<file path="src/rtl/sad_window_disp.sv">
// ---------------------------------------------------------------------------
// sad_window_disp
//
// Block-matching disparity engine for a single centre pixel. For each
// candidate disparity d it streams a WxW window from the left and right
// pixel BRAMs (right window offset d columns to the left), accumulates the
// sum of absolute differences and keeps the smallest SAD seen. A request
// whose window would leave the image, or that asks for an unsupported
// window size, is rejected without touching the BRAMs.
//
// Ports:
//   clka            sole clock, rising edge
//   reset           synchronous, active-high
//   go              start request, only looked at while idle
//   window          3'b011 / 3'b101 / 3'b111 selects 3x3 / 5x5 / 7x7
//   row, col        centre pixel, captured together with go
//   l_en, l_addr    left BRAM read port (data returns one cycle later)
//   l_dout          left BRAM read data
//   r_en, r_addr    right BRAM read port (data returns one cycle later)
//   r_dout          right BRAM read data
//   busy            high while a request is being worked on
//   done            one-cycle pulse, result outputs just updated
//   err             qualifies done: request was rejected
//   disp, min_sad   best disparity and its SAD, held until the next done
// ---------------------------------------------------------------------------
module sad_window_disp #(
  parameter int PIX_W    = 8,
  parameter int IMG_COLS = 640,
  parameter int IMG_ROWS = 480,
  parameter int ADDR_W   = 32,
  parameter int MAX_DISP = 64,
  parameter int DISP_W   = 6,
  parameter int SAD_W    = 14
) (
  input  logic              clka,
  input  logic              reset,
  input  logic              go,
  input  logic [2:0]        window,
  input  logic [11:0]       row,
  input  logic [11:0]       col,
  output logic              l_en,
  output logic [ADDR_W-1:0] l_addr,
  input  logic [PIX_W-1:0]  l_dout,
  output logic              r_en,
  output logic [ADDR_W-1:0] r_addr,
  input  logic [PIX_W-1:0]  r_dout,
  output logic              busy,
  output logic              done,
  output logic              err,
  output logic [DISP_W-1:0] disp,
  output logic [SAD_W-1:0]  min_sad
);

  typedef enum logic [2:0] {
    S_IDLE, S_LOAD, S_ISSUE, S_DRAIN, S_CMP, S_DONE
  } state_t;

  localparam logic [31:0] ROW_LAST  = 32'(IMG_ROWS - 1);
  localparam logic [31:0] COL_LAST  = 32'(IMG_COLS - 1);
  localparam logic [31:0] DISP_LAST = 32'(MAX_DISP - 1);

  state_t              state;
  logic [2:0]          win_r;
  logic [11:0]         row_r, col_r;
  logic [2:0]          wr, wc;
  logic [DISP_W-1:0]   d, nd_last, best_d;
  logic [SAD_W-1:0]    acc, best_sad;
  logic                rd_vld, rej;

  logic [1:0]          h;
  logic                win_ok, in_range;
  logic [2:0]          wmax;
  logic [31:0]         row32, col32, h32, col_off;
  logic [DISP_W-1:0]   nd_last_c;
  logic [2:0]          nwr, nwc;
  logic [DISP_W-1:0]   ndisp;
  logic [ADDR_W-1:0]   nxt_l_addr, nxt_r_addr;
  logic [PIX_W-1:0]    diff;
  logic                issue_last;

  // Half-width of the selected window; unsupported codes leave win_ok low.
  always_comb begin
    h      = 2'd0;
    win_ok = 1'b0;
    case (win_r)
      3'b011:  begin h = 2'd1; win_ok = 1'b1; end
      3'b101:  begin h = 2'd2; win_ok = 1'b1; end
      3'b111:  begin h = 2'd3; win_ok = 1'b1; end
      default: ;
    endcase
  end

  assign wmax     = {h, 1'b0};
  assign row32    = 32'(row_r);
  assign col32    = 32'(col_r);
  assign h32      = 32'(h);
  assign in_range = (row32 >= h32) && (row32 + h32 <= ROW_LAST) &&
                    (col32 >= h32) && (col32 + h32 <= COL_LAST);

  // Last candidate is min(MAX_DISP, col-h+1)-1, so the right window never
  // reaches a column left of 0.
  assign col_off   = col32 - h32;
  assign nd_last_c = (col_off > DISP_LAST) ? DISP_W'(MAX_DISP - 1)
                                           : col_off[DISP_W-1:0];

  // Window coordinates of the read pair issued on the next cycle; the
  // addresses are registered so the BRAM sees clean flop outputs.
  always_comb begin
    nwr   = wr;
    nwc   = wc;
    ndisp = d;
    case (state)
      S_LOAD: begin
        nwr   = 3'd0;
        nwc   = 3'd0;
        ndisp = '0;
      end
      S_CMP: begin
        nwr   = 3'd0;
        nwc   = 3'd0;
        ndisp = d + 1'b1;
      end
      S_ISSUE: begin
        if (wc == wmax) begin
          nwc = 3'd0;
          nwr = wr + 3'd1;
        end else begin
          nwc = wc + 3'd1;
        end
      end
      default: ;
    endcase
  end

  assign nxt_l_addr = (ADDR_W'(row_r) - ADDR_W'(h) + ADDR_W'(nwr)) * ADDR_W'(IMG_COLS)
                    + ADDR_W'(col_r) - ADDR_W'(h) + ADDR_W'(nwc);
  assign nxt_r_addr = nxt_l_addr - ADDR_W'(ndisp);

  assign issue_last = (wr == wmax) && (wc == wmax);
  assign diff       = (l_dout >= r_dout) ? (l_dout - r_dout) : (r_dout - l_dout);

  // Main sequencer. rd_vld trails l_en by one cycle and marks the cycle in
  // which BRAM data is present, so the last pair lands during DRAIN.
  always_ff @(posedge clka) begin
    if (reset) begin
      state    <= S_IDLE;
      win_r    <= '0;
      row_r    <= '0;
      col_r    <= '0;
      wr       <= '0;
      wc       <= '0;
      d        <= '0;
      nd_last  <= '0;
      best_d   <= '0;
      acc      <= '0;
      best_sad <= '0;
      rd_vld   <= 1'b0;
      rej      <= 1'b0;
      l_en     <= 1'b0;
      r_en     <= 1'b0;
      l_addr   <= '0;
      r_addr   <= '0;
      busy     <= 1'b0;
      done     <= 1'b0;
      err      <= 1'b0;
      disp     <= '0;
      min_sad  <= '0;
    end else begin
      done   <= 1'b0;
      rd_vld <= l_en;
      if (rd_vld) acc <= acc + {{(SAD_W-PIX_W){1'b0}}, diff};

      case (state)
        S_IDLE: begin
          if (go) begin
            win_r <= window;
            row_r <= row;
            col_r <= col;
            busy  <= 1'b1;
            state <= S_LOAD;
          end
        end

        S_LOAD: begin
          wr       <= '0;
          wc       <= '0;
          d        <= '0;
          acc      <= '0;
          best_sad <= '1;
          best_d   <= '0;
          if (win_ok && in_range) begin
            rej     <= 1'b0;
            nd_last <= nd_last_c;
            l_en    <= 1'b1;
            r_en    <= 1'b1;
            l_addr  <= nxt_l_addr;
            r_addr  <= nxt_r_addr;
            state   <= S_ISSUE;
          end else begin
            rej   <= 1'b1;
            busy  <= 1'b0;
            state <= S_DONE;
          end
        end

        S_ISSUE: begin
          wr <= nwr;
          wc <= nwc;
          if (issue_last) begin
            l_en  <= 1'b0;
            r_en  <= 1'b0;
            state <= S_DRAIN;
          end else begin
            l_addr <= nxt_l_addr;
            r_addr <= nxt_r_addr;
          end
        end

        S_DRAIN: state <= S_CMP;

        // Strict less-than keeps the smallest disparity on ties.
        S_CMP: begin
          if (acc < best_sad) begin
            best_sad <= acc;
            best_d   <= d;
          end
          acc <= '0;
          if (d == nd_last) begin
            busy  <= 1'b0;
            state <= S_DONE;
          end else begin
            d      <= ndisp;
            wr     <= '0;
            wc     <= '0;
            l_en   <= 1'b1;
            r_en   <= 1'b1;
            l_addr <= nxt_l_addr;
            r_addr <= nxt_r_addr;
            state  <= S_ISSUE;
          end
        end

        S_DONE: begin
          done    <= 1'b1;
          disp    <= best_d;
          min_sad <= best_sad;
          err     <= rej;
          state   <= S_IDLE;
        end

        default: state <= S_IDLE;
      endcase
    end
  end

endmodule

</file>
<file path="config.mk">
export PLATFORM = ihp-sg13g2
export DESIGN_NAME = sad_window_disp
export DESIGN_NICKNAME = d
export VERILOG_FILES = /design/src/rtl/sad_window_disp.sv
export SDC_FILE = /design/constraint.sdc
export NUM_CORES = 1
export LEC_CHECK = 0
export ABC_AREA = 0
export BUFFER_PORTS_ARGS = -buffer_cell sg13g2_buf_4
export CORE_MARGIN = 30
export CORE_UTILIZATION = 40
export DETAILED_ROUTE_END_ITERATION = 12
export SLEW_MARGIN = 20
export SYNTH_ARGS = -nofsm -noshare
export SYNTH_HDL_FRONTEND = slang
export SYNTH_SLANG_ARGS = --single-unit
</file>
<file path="constraint.sdc">
create_clock -name clka -period 6.3 [get_ports clka]
set_input_delay 0.63 -clock clka [delete_from_list [all_inputs] [get_ports clka]]
set_output_delay 0.63 -clock clka [all_outputs]
set_load 0.05 [all_outputs]
</file>
### After elaboration in Yosys (flattened, before gate mapping)

Cells that the tools add are included.

| storage, ports and cells | value |
|---|---|
| register bits | 172 |
| word-level logic and storage cells | 125 |
| output and inout bits | 89 |
| bits of input ports | 46 |

| operators by class | value |
|---|---|
| equality and inequality tests | 19 |
| reductions and logical operators | 21 |
| mux-type cells | 41 |
| $lt $le $gt $ge | 7 |
| multiply operators | 1 |
| add/subtract/negate cells | 15 |

Operators by type and width:

| cell | number |
|---|---|
| $mux 32 | 6 |
| $pmux 32 s3 | 2 |
| $pmux 6 s2 | 3 |
| $add 32x12->32 | 1 |
| $add 32x3->32 | 1 |
| $gt 32x6->1 const B | 1 |
| $mul 32x3->25 const B | 1 |
| $sub 32x2->32 | 1 |
| $sub 32x6->32 | 1 |
| $pmux 14 s2 | 1 |
| $add 12x2->13 | 2 |
| $sub 12x2->13 | 2 |
| $ge 12x2->1 | 2 |
| $mux 3 | 7 |
| $mux 6 | 3 |
| $pmux 3 s3 | 2 |
| $ne 2x2->1 const B | 8 |
| $sub 8x8->8 | 2 |
| $pmux 3 s5 | 1 |
| $add 13x4->14 | 1 |
| $add 14x8->14 | 1 |
| $lt 14x14->1 | 1 |
| $mux 14 | 1 |
| $le 13x10->1 const B | 1 |
| 22 further kinds | 52 |

### Logic depth before layout (Yosys ltp)

Gate-level depths: netlist of run 1.

| logic depth | value |
|---|---|
| depth after elaboration | 13 |
| depth in mapped cells | 29 |
| depth with buffers taken out | 18 |

### Worst setup path before layout of run 1

OpenSTA, ideal clock, no wires.

| timing | value |
|---|---|
| path kind | reg2reg |
| start | register wc[2] |
| end | register r_addr[21] |
| path buffers | 7 |
| clock period less this slack | 3326 ps |
| data required time | 6173 ps |
| setup slack | 2974 ps |
| cell stages (with the launch flop) | 25 |
| arrival | 3199 ps |
| setup time | 127 ps |
| cells stage by stage | dfrbpq_1 > buf_16 > xnor2_1 > nand3_1 > and2_2 > a221oi_1 > buf_8 > a221oi_1 > buf_8 > or3_1 > buf_4 > a22oi_1 > buf_8 > xor2_1 > xnor2_1 > a221oi_1 > nor4_1 > xnor2_1 > nand2b_1 > buf_1 > nor4_1 > and4_1 > buf_2 > a221oi_1 > nor3_2 |

| between the ends | value |
|---|---|
| cells in the longest elaborated chain, start to end | 11 |
| elaborated cells on any way between the ends | 19 |
| classes of those cells | add/sub: 6; mul: 1; eq/ne: 2; mux: 8; reduce/logical: 2 |

RTL lines:

| what | line | RTL |
|---|---|---|
| start, declared | 65 | `logic [2:0] wr, wc;` |
| start signal, assigned | 208 | `wc <= nwc;` |
| $eq 3x3->1 | 124, 139 |  |
| $mux 3 | 124 | `if (wc == wmax) begin` |
| $pmux 3 s2 | 112 | `case (state)` |
| $add 13x4->14 | 135 | `assign nxt_l_addr = (ADDR_W'(row_r) - ADDR_W'(h) + ADDR_W'(nwr)) * ADDR_W'(IMG_COLS)` |
| $mul 32x3->25 | 135 |  |
| $add 32x12->32 | 136 | `+ ADDR_W'(col_r) - ADDR_W'(h) + ADDR_W'(nwc);` |
| $sub 32x2->32 | 136 |  |
| $add 32x3->32 | 136 |  |
| $sub 32x6->32 | 137 | `assign nxt_r_addr = nxt_l_addr - ADDR_W'(ndisp);` |
| $mux 32 (on tied branches) | 228, 191, 209 |  |
| $pmux 32 s3 | 173 | `case (state)` |
| end signal, assigned | 197 | `r_addr <= nxt_r_addr;` |
| end signal, assigned | 215 | `r_addr <= nxt_r_addr;` |
| end signal, assigned | 238 | `r_addr <= nxt_r_addr;` |
| end, declared | 45 | `output logic [ADDR_W-1:0] r_addr,` |

Parallel ways exist; a longest one is shown, timed or not. The select of a mux whose other input is x is not followed.
A chain may end at the register's enable or synchronous reset.

### Worst setup path in the final report of run 1

| timing | value |
|---|---|
| start | register win_r[0] |
| end | register r_addr[21] |

| between the ends | value |
|---|---|
| cells in the longest elaborated chain, start to end | 13 |
| elaborated cells on any way between the ends | 37 |
| classes of those cells | add/sub: 8; mul: 1; order compare: 4; eq/ne: 7; mux: 10; reduce/logical: 7 |

RTL lines:

| what | line | RTL |
|---|---|---|
| start, declared | 63 | `logic [2:0] win_r;` |
| start signal, assigned | 176 | `win_r <= window;` |
| parallel branches: the longest is 13 deep, another holds $mul 32x3->25 | -- |  |

Several ways; the timed one is not identified. The select of a mux whose other input is x is not followed.

==> results.tsv, run 1 <==
metric	value	unit
total_power	0.00497	W
cp_max_fo	8	
nets	2185	
post_cts.repair.setup_buffers	0	
dr.pass1.iters	5	
reg2reg_to	r_addr[21]	
synth_largest_area_cell	dfrbpq_1	
final_antenna_net_count	0	
crit_required	6.55	ns
hold_path.class	reg -> reg	
core	61100	sq um
drtIter0Drc	702	
finalMaxSlewViolations	0	
hold_depth	2	
taps	0	
pwr_density_cell	179	nW/um^2
grt_max_degree	17	
relSlewSlack	77.2	%
dr_wl_metal4	1980	um
synth.top_cell.area_share	30.4	%
synthFlopType	dfrbpq_1	
violations	fanout limit	
whs_endpoint	disp[3]	
cts-resized-gates	0	
period_share	69.3	%
place_congestion	0.564	
grt_pass1_wl	86600	um
switching_power	0.00186	W
final_cells	2143	
p_seq_share	34.1	%
place_area	26200	sq um
drt-metal2-wl	28900	um
htree_levels	5	
hold_viol_final	0	
clk_pin_slew	0.03	ns
cts_tree	built	
drt-total-wl	55300	um
antenna_cells	0	
r2r_start	win_r[0]	
placed_cells	2088	
ys_types	41	
drv_fanout	1	
num_rows	65	
path_class	reg -> reg	
synth_area	24800	sq um
fmax	229	MHz
clkPwrFrac	22.6	%
swShare	37.5	%
antenna_found_initial	0	
cts_root_buffer	buf_8	
drc	0	
cap_violations	0	
port-buffer-count	134	
finalSetupViolCount	0	
outcome	finished, violations left	
die_x	309	um
syn_area_per_cell	12.6	sq um
track_usage	7.56	%
critPathCaptureType	flop	
grt_pass1_vias	13300	
cts_buffers	49	
yosys-top-cells-area	dfrbpq_1, nand2_1, a21oi_1	
post-dp-hpwl	44500	um
vias_per_cell	6.25	
clockBufferDepth	3	
initial_utilization	40.6	%
ys_seq_elements	154	
rsz0062_at_grt	no	
fin_setup_tns	0	ns
fin_skew	0.0133	ns
yosys_warnings	1	
cts.sinks	154	
route.metal3.wl	24300	um
cp-start-kind	flop	
r2r_cells	21	
dieArea	95400	sq um
drive_gt1_share	10.1	%
p_int	0.00311	W
hold_start	best_d[3]	
routedWlPerCell	25.8	um
grt.overflow.total	0	
via_count	13400	
irDropWorstVdd	4.53	mV
cts_hold_buf	0	
syn_inst	1961	
clk_latency	0.38	ns
worst_pin_slew	0.572	ns
final_util	45.4	%
io_pins	135	
reg2reg_slack	1.94	ns
p_leak	2220	nW
die_h	309	um
fin_crit	4.36	ns
comb_power_share	43.3	%
worst_ep_arrival_time	4.61	ns
topRoutingLayerUsed	Metal5	
ys_seq_area_share	30.4	%
final_cell_area	27700	sq um
area_growth	11.9	%
-- critical path, stage by stage, from the launching register on --
cell and delay [ns]:
dfrbpq_1 0.21, nand2_1 0.22, mux2_1 0.21, xnor2_1 0.26, a21oi_2 0.12, a221oi_1 0.48, or3_1 0.21, buf_1 0.18
buf_1 0.20, buf_1 0.19, nand3_1 0.21, a22oi_1 0.16, nand3b_1 0.10, nand4_1 0.27, xor2_1 0.17, nand3_1 0.09
nand2_1 0.16, mux2_1 0.18, xor2_1 0.18, and4_1 0.23, a221oi_1 0.10, nor3_2 0.10
-- per-stage QoR --
step	hold WS (ns)	worst slack (ns)
2_1_floorplan	0.273	2.97
3_3_place_gp	0.288	2.13
3_5_place_dp	0.291	2.01
4_1_cts	0.300	2.02
5_1_grt	0.308	1.49
6_report	0.296	1.94
-- synthesized netlist by cell type (2+ instances only) --
cell type and n:
a221oi_1 35, buf_8 12, or2_1 25, nor4_2 2
nand2_1 242, nand3b_1 14, dfrbpq_1 154, nand2b_1 40
nand2_2 4, buf_2 41, nand3_1 88, and3_1 12
xor2_1 35, xnor2_1 89, a22oi_1 47, nor2b_1 37
inv_1 47, and2_1 40, nor4_1 22, nor3_2 7
and4_1 7, a21oi_1 178, o21ai_1 137, buf_4 24
nor2_2 5, or3_1 10, and3_2 2, a21o_1 38
nor2_1 191, mux2_1 24, mux4_1 2, a21oi_2 7
nand4_1 32, buf_1 197, or4_1 5, nor2b_2 4
nor3_1 101
-- state kept, by name (all words and copies together) (netlist names) --
| name | flops |
|---|---|
| acc | 14 |
| best_d | 6 |
| best_sad | 14 |
| busy | 1 |
| col_r | 12 |
| d | 6 |
| disp | 6 |
| done | 1 |
| err | 1 |
| l_addr | 23 |
| min_sad | 14 |
| nd_last | 6 |
| r_addr | 23 |
| r_en | 1 |
| rd_vld | 1 |
| rej | 1 |
| row_r | 12 |
| state | 3 |
| wc | 3 |
| win_r | 3 |
| wr | 3 |
-- power by group through the flow --
stage	sequential [W]	clock, W	combinational [W]
after floorplan	0.00180	0	0.00157
after global placement	0.00171	0	0.00212
after detailed placement	0.00171	0	0.00214
after CTS	0.00170	0.00114	0.00215
after global routing	0.00172	0.00119	0.00237
final	0.00170	0.00112	0.00215
-- layout by cell type (no fill, tap or decap), types with 16 or more instances in the layout --
cell	instances
tiehi	154
nand2_1	242
or2_1	25
a21oi_1	178
a21o_1	38
dfrbpq_1	154
nor2b_1	37
nor2_1	191
inv_1	53
and2_1	40
nor4_1	22
buf_16	16
nand3_1	88
a221oi_1	35
buf_8	33
nand4_1	32
nand2b_1	40
buf_4	134
xor2_1	35
mux2_1	24
buf_1	115
xnor2_1	89
o21ai_1	137
nor3_1	101
a22oi_1	47
-- final cells by class --
| cell class | instances | area, sq um |
|---|---|---|
| Timing Repair Buffer | 249 | 2780 |
| Sequential cell | 154 | 7540 |
| Fill cell | 3783 | 33400 |
| Inverter | 47 | 256 |
| Clock buffer | 49 | 1500 |
| Tie cell | 154 | 1120 |
| Multi-Input combinational cell | 1484 | 14500 |
| Clock inverter | 6 | 32.7 |
-- layer usage --
layer | track usage [%] | vias up
Metal1 | - | 6945
Metal2 | 18.9 | 6108
Metal3 | 11.9 | 324
Metal4 | 0.185 | 10
Metal5 | 0 | -
-- worst max path at each step --
stage	start	endpoint	slack, ns	cells after the start
floorplan	wc[2]	r_addr[21]	2.97	24
global placement	win_r[1]	r_addr[21]	2.13	21
detailed placement	win_r[0]	r_addr[21]	2.01	21
CTS	win_r[0]	r_addr[21]	2.02	21
global route	win_r[0]	r_addr[30]	1.49	17
finish	win_r[0]	r_addr[21]	1.94	21
-- cells by family (layout without fill, tap and decap cells) --
| group | Yosys count | count (layout) | share of synthesized area (%) |
|---|---|---|---|
| simple gates | 891 | 891 | 31.1 |
| compound gates | 443 | 443 | 18.1 |
| buf+inv | 322 | 351 | 11.0 |
| flops | 154 | 154 | 30.4 |
| xor+xnor | 124 | 124 | 7.26 |
| mux | 26 | 26 | 2.06 |
| other cells | 1 | 154 | 0.0293 |
Power figures use the tool's default switching activity.
==> run 2, diff against run 1 <==
==> constraint.sdc (replaced) <==
create_clock -name clka -period 4.4 [get_ports clka]
set_input_delay 0.44 -clock clka [delete_from_list [all_inputs] [get_ports clka]]
set_output_delay 0.44 -clock clka [all_outputs]
set_load 0.05 [all_outputs]
==> run 2 against run 1 <==
The run still ends with fanout limit unresolved. Sequential share of layout area decreased by 0.24 points. Hold slack got worse by 0.064 ns. Design area increased by 0.88%. First-iteration DRC count increased by 4.7%. Highest routed layer unchanged. Critical path depth unchanged. Non-clock buffer count increased by 30. Largest power group unchanged. Clock power increased by 44%.
==> results.tsv, run 2 (synthesis results as in run 1) <==
metric	value	unit
pwr_density_cell	256	nW/um^2
hold_path.class	in -> reg	
hold_depth	3	
cp-start-kind	flop	
drtIter0Drc	735	
clk_pin_slew	0.03	ns
cts_root_buffer	buf_8	
p_int	0.00447	W
fin_setup_tns	0	ns
drv_fanout	1	
irDropWorstVdd	3.37	mV
comb_power_share	43.6	%
antenna_found_initial	0	
worst_pin_slew	0.554	ns
final_cells	2173	
critPathCaptureType	flop	
worst_path_most_repeated_cell	a221oi_1	
routedWlPerCell	25.6	um
vias_per_cell	6.25	
cts.sinks	154	
port-buffer-count	134	
critPathTopFamily	simple AND/OR/NAND/NOR gates	
drc	0	
fin_crit	4.02	ns
p_leak	2190	nW
clkPwrFrac	22.4	%
setup_ws	0.380	ns
cts_buffers	49	
worst_ep_arrival_time	4.27	ns
outcome	finished, violations left	
period_share	91.4	%
ff_latch_area	7540	sq um
rsz0062_at_grt	no	
timing.hold.ws	0.232	ns
multiInputGateArea	14500	sq um
post-dp-hpwl	45000	um
drive_gt1_share	10.2	%
finalSetupViolCount	0	
dr.pass1.iters	5	
relSlewSlack	77.9	%
initial_utilization	40.6	%
grt_pass1_vias	13400	
crit_chain	buf_1 > xnor2_1 > nand3_1 > and2_2 > a221oi_1 > buf_1 > buf_1 > nand2b_1 > nand3_1 > a21o_1 > a221oi_1 > a221oi_1 > o21ai_1 > a221oi_1 > nor4_1 > xnor2_1 > nand2b_1 > nor4_1 > and4_1 > a221oi_1 > nor3_2	
fin_skew	0.00849	ns
path_class	reg -> reg	
cts_tree	built	
violations	fanout limit	
area_growth	12.9	%
mostFrequentLayoutCell	nand2_1	
crit_required	4.65	ns
r2r_cells	21	
drt-total-wl	55700	um
path_buf_inv	3	
final_util	45.8	%
htree_levels	5	
nets	2215	
reg_top3	l_addr: 23 flops, r_addr: 23 flops	
cts_hold_buf	0	
cp.depth	21	
via_count	13600	
placed_cells	2106	
p_seq_share	34.0	%
grt.overflow.total	0	
die_x	309	um
io_pins	135	
dp_slack	0.300	ns
core	61100	sq um
finalMaxSlewViolations	0	
dieArea	95400	sq um
hold_viol_final	0	
critPathMaxStageDelay	0.27	ns
num_rows	65	
fill_cells	3839	
grt_max_degree	17	
slowest_stage	o21ai_1	
cp_max_fo	7	
die_h	309	um
grt_pass1_wl	87500	um
clockBufferDepth	3	
track_usage	7.63	%
swShare	37.5	%
clk_latency	0.38	ns
taps	0	
place_congestion	0.562	
antenna_cells	0	
switching_power	0.00269	W
final_antenna_net_count	0	
cap_violations	0	
mostFrequentLayoutCells	nand2_1, nor2_1, a21oi_1	
fmax	249	MHz
==> run 2: timing repair <==
| action | CTS | global route |
|---|---|---|
| endpoints found under the hold margin | 0 | 0 |
| resized for setup | 0 | 2 |
| setup endpoints to repair | 0 | 5 |
| setup buffers | 0 | 12 |
==> run 2: cell type report <==
cell class                 count  area share (%)
clock buffer                  49            5.38
clock inverter                 6           0.117
inverter                      47           0.915
multi-input combinational   1484            51.9
sequential                   154            27.0
tie                          154            4.00
timing repair buffer         279            10.8
==> run 2: stage by stage <==
step / power (W) / cell area (sq um)
after floorplan: 0.00483 / 25900
after global placement: 0.00549 / 26300
after detailed placement: 0.00555 / 26300
after CTS: 0.00717 / 27900
after global routing: 0.00760 / 28000
final: 0.00716 / 28000
==> run 2: path summary, 6_finish.rpt <==
check	slack, ns	start	endpoint
max	0.38	win_r[2]	r_addr[21]
min	0.23	row[8]	row_r[8]
max reg2reg	0.38	win_r[2]	r_addr[21]
min reg2reg	0.30	best_d[2]	disp[2]
==> run 2: tightest hold or removal path, cell delays in order <==
cell     delay (ns)
buf_4          0.06
nand2_1        0.03
a21oi_1        0.05
==> run 2: power groups by stage <==
| stage | sequential, W | clock [W] | combinational (W) |
|---|---|---|---|
| global route | 0.00246 | 0.00169 | 0.00345 |
| floorplan | 0.00258 | 0 | 0.00225 |
| CTS | 0.00244 | 0.00163 | 0.00311 |
| global placement | 0.00245 | 0 | 0.00305 |
| detailed placement | 0.00245 | 0 | 0.00310 |
| finish | 0.00243 | 0.00161 | 0.00312 |
==> run 2: metal layers <==
layer   up-vias  global-route usage, %  routed length [um]
Metal1     6990                      -                   -
Metal2     6210                   19.4               29300
Metal3      374                   11.6               24100
Metal4        2                  0.343                2330
Metal5        -                      0                  28
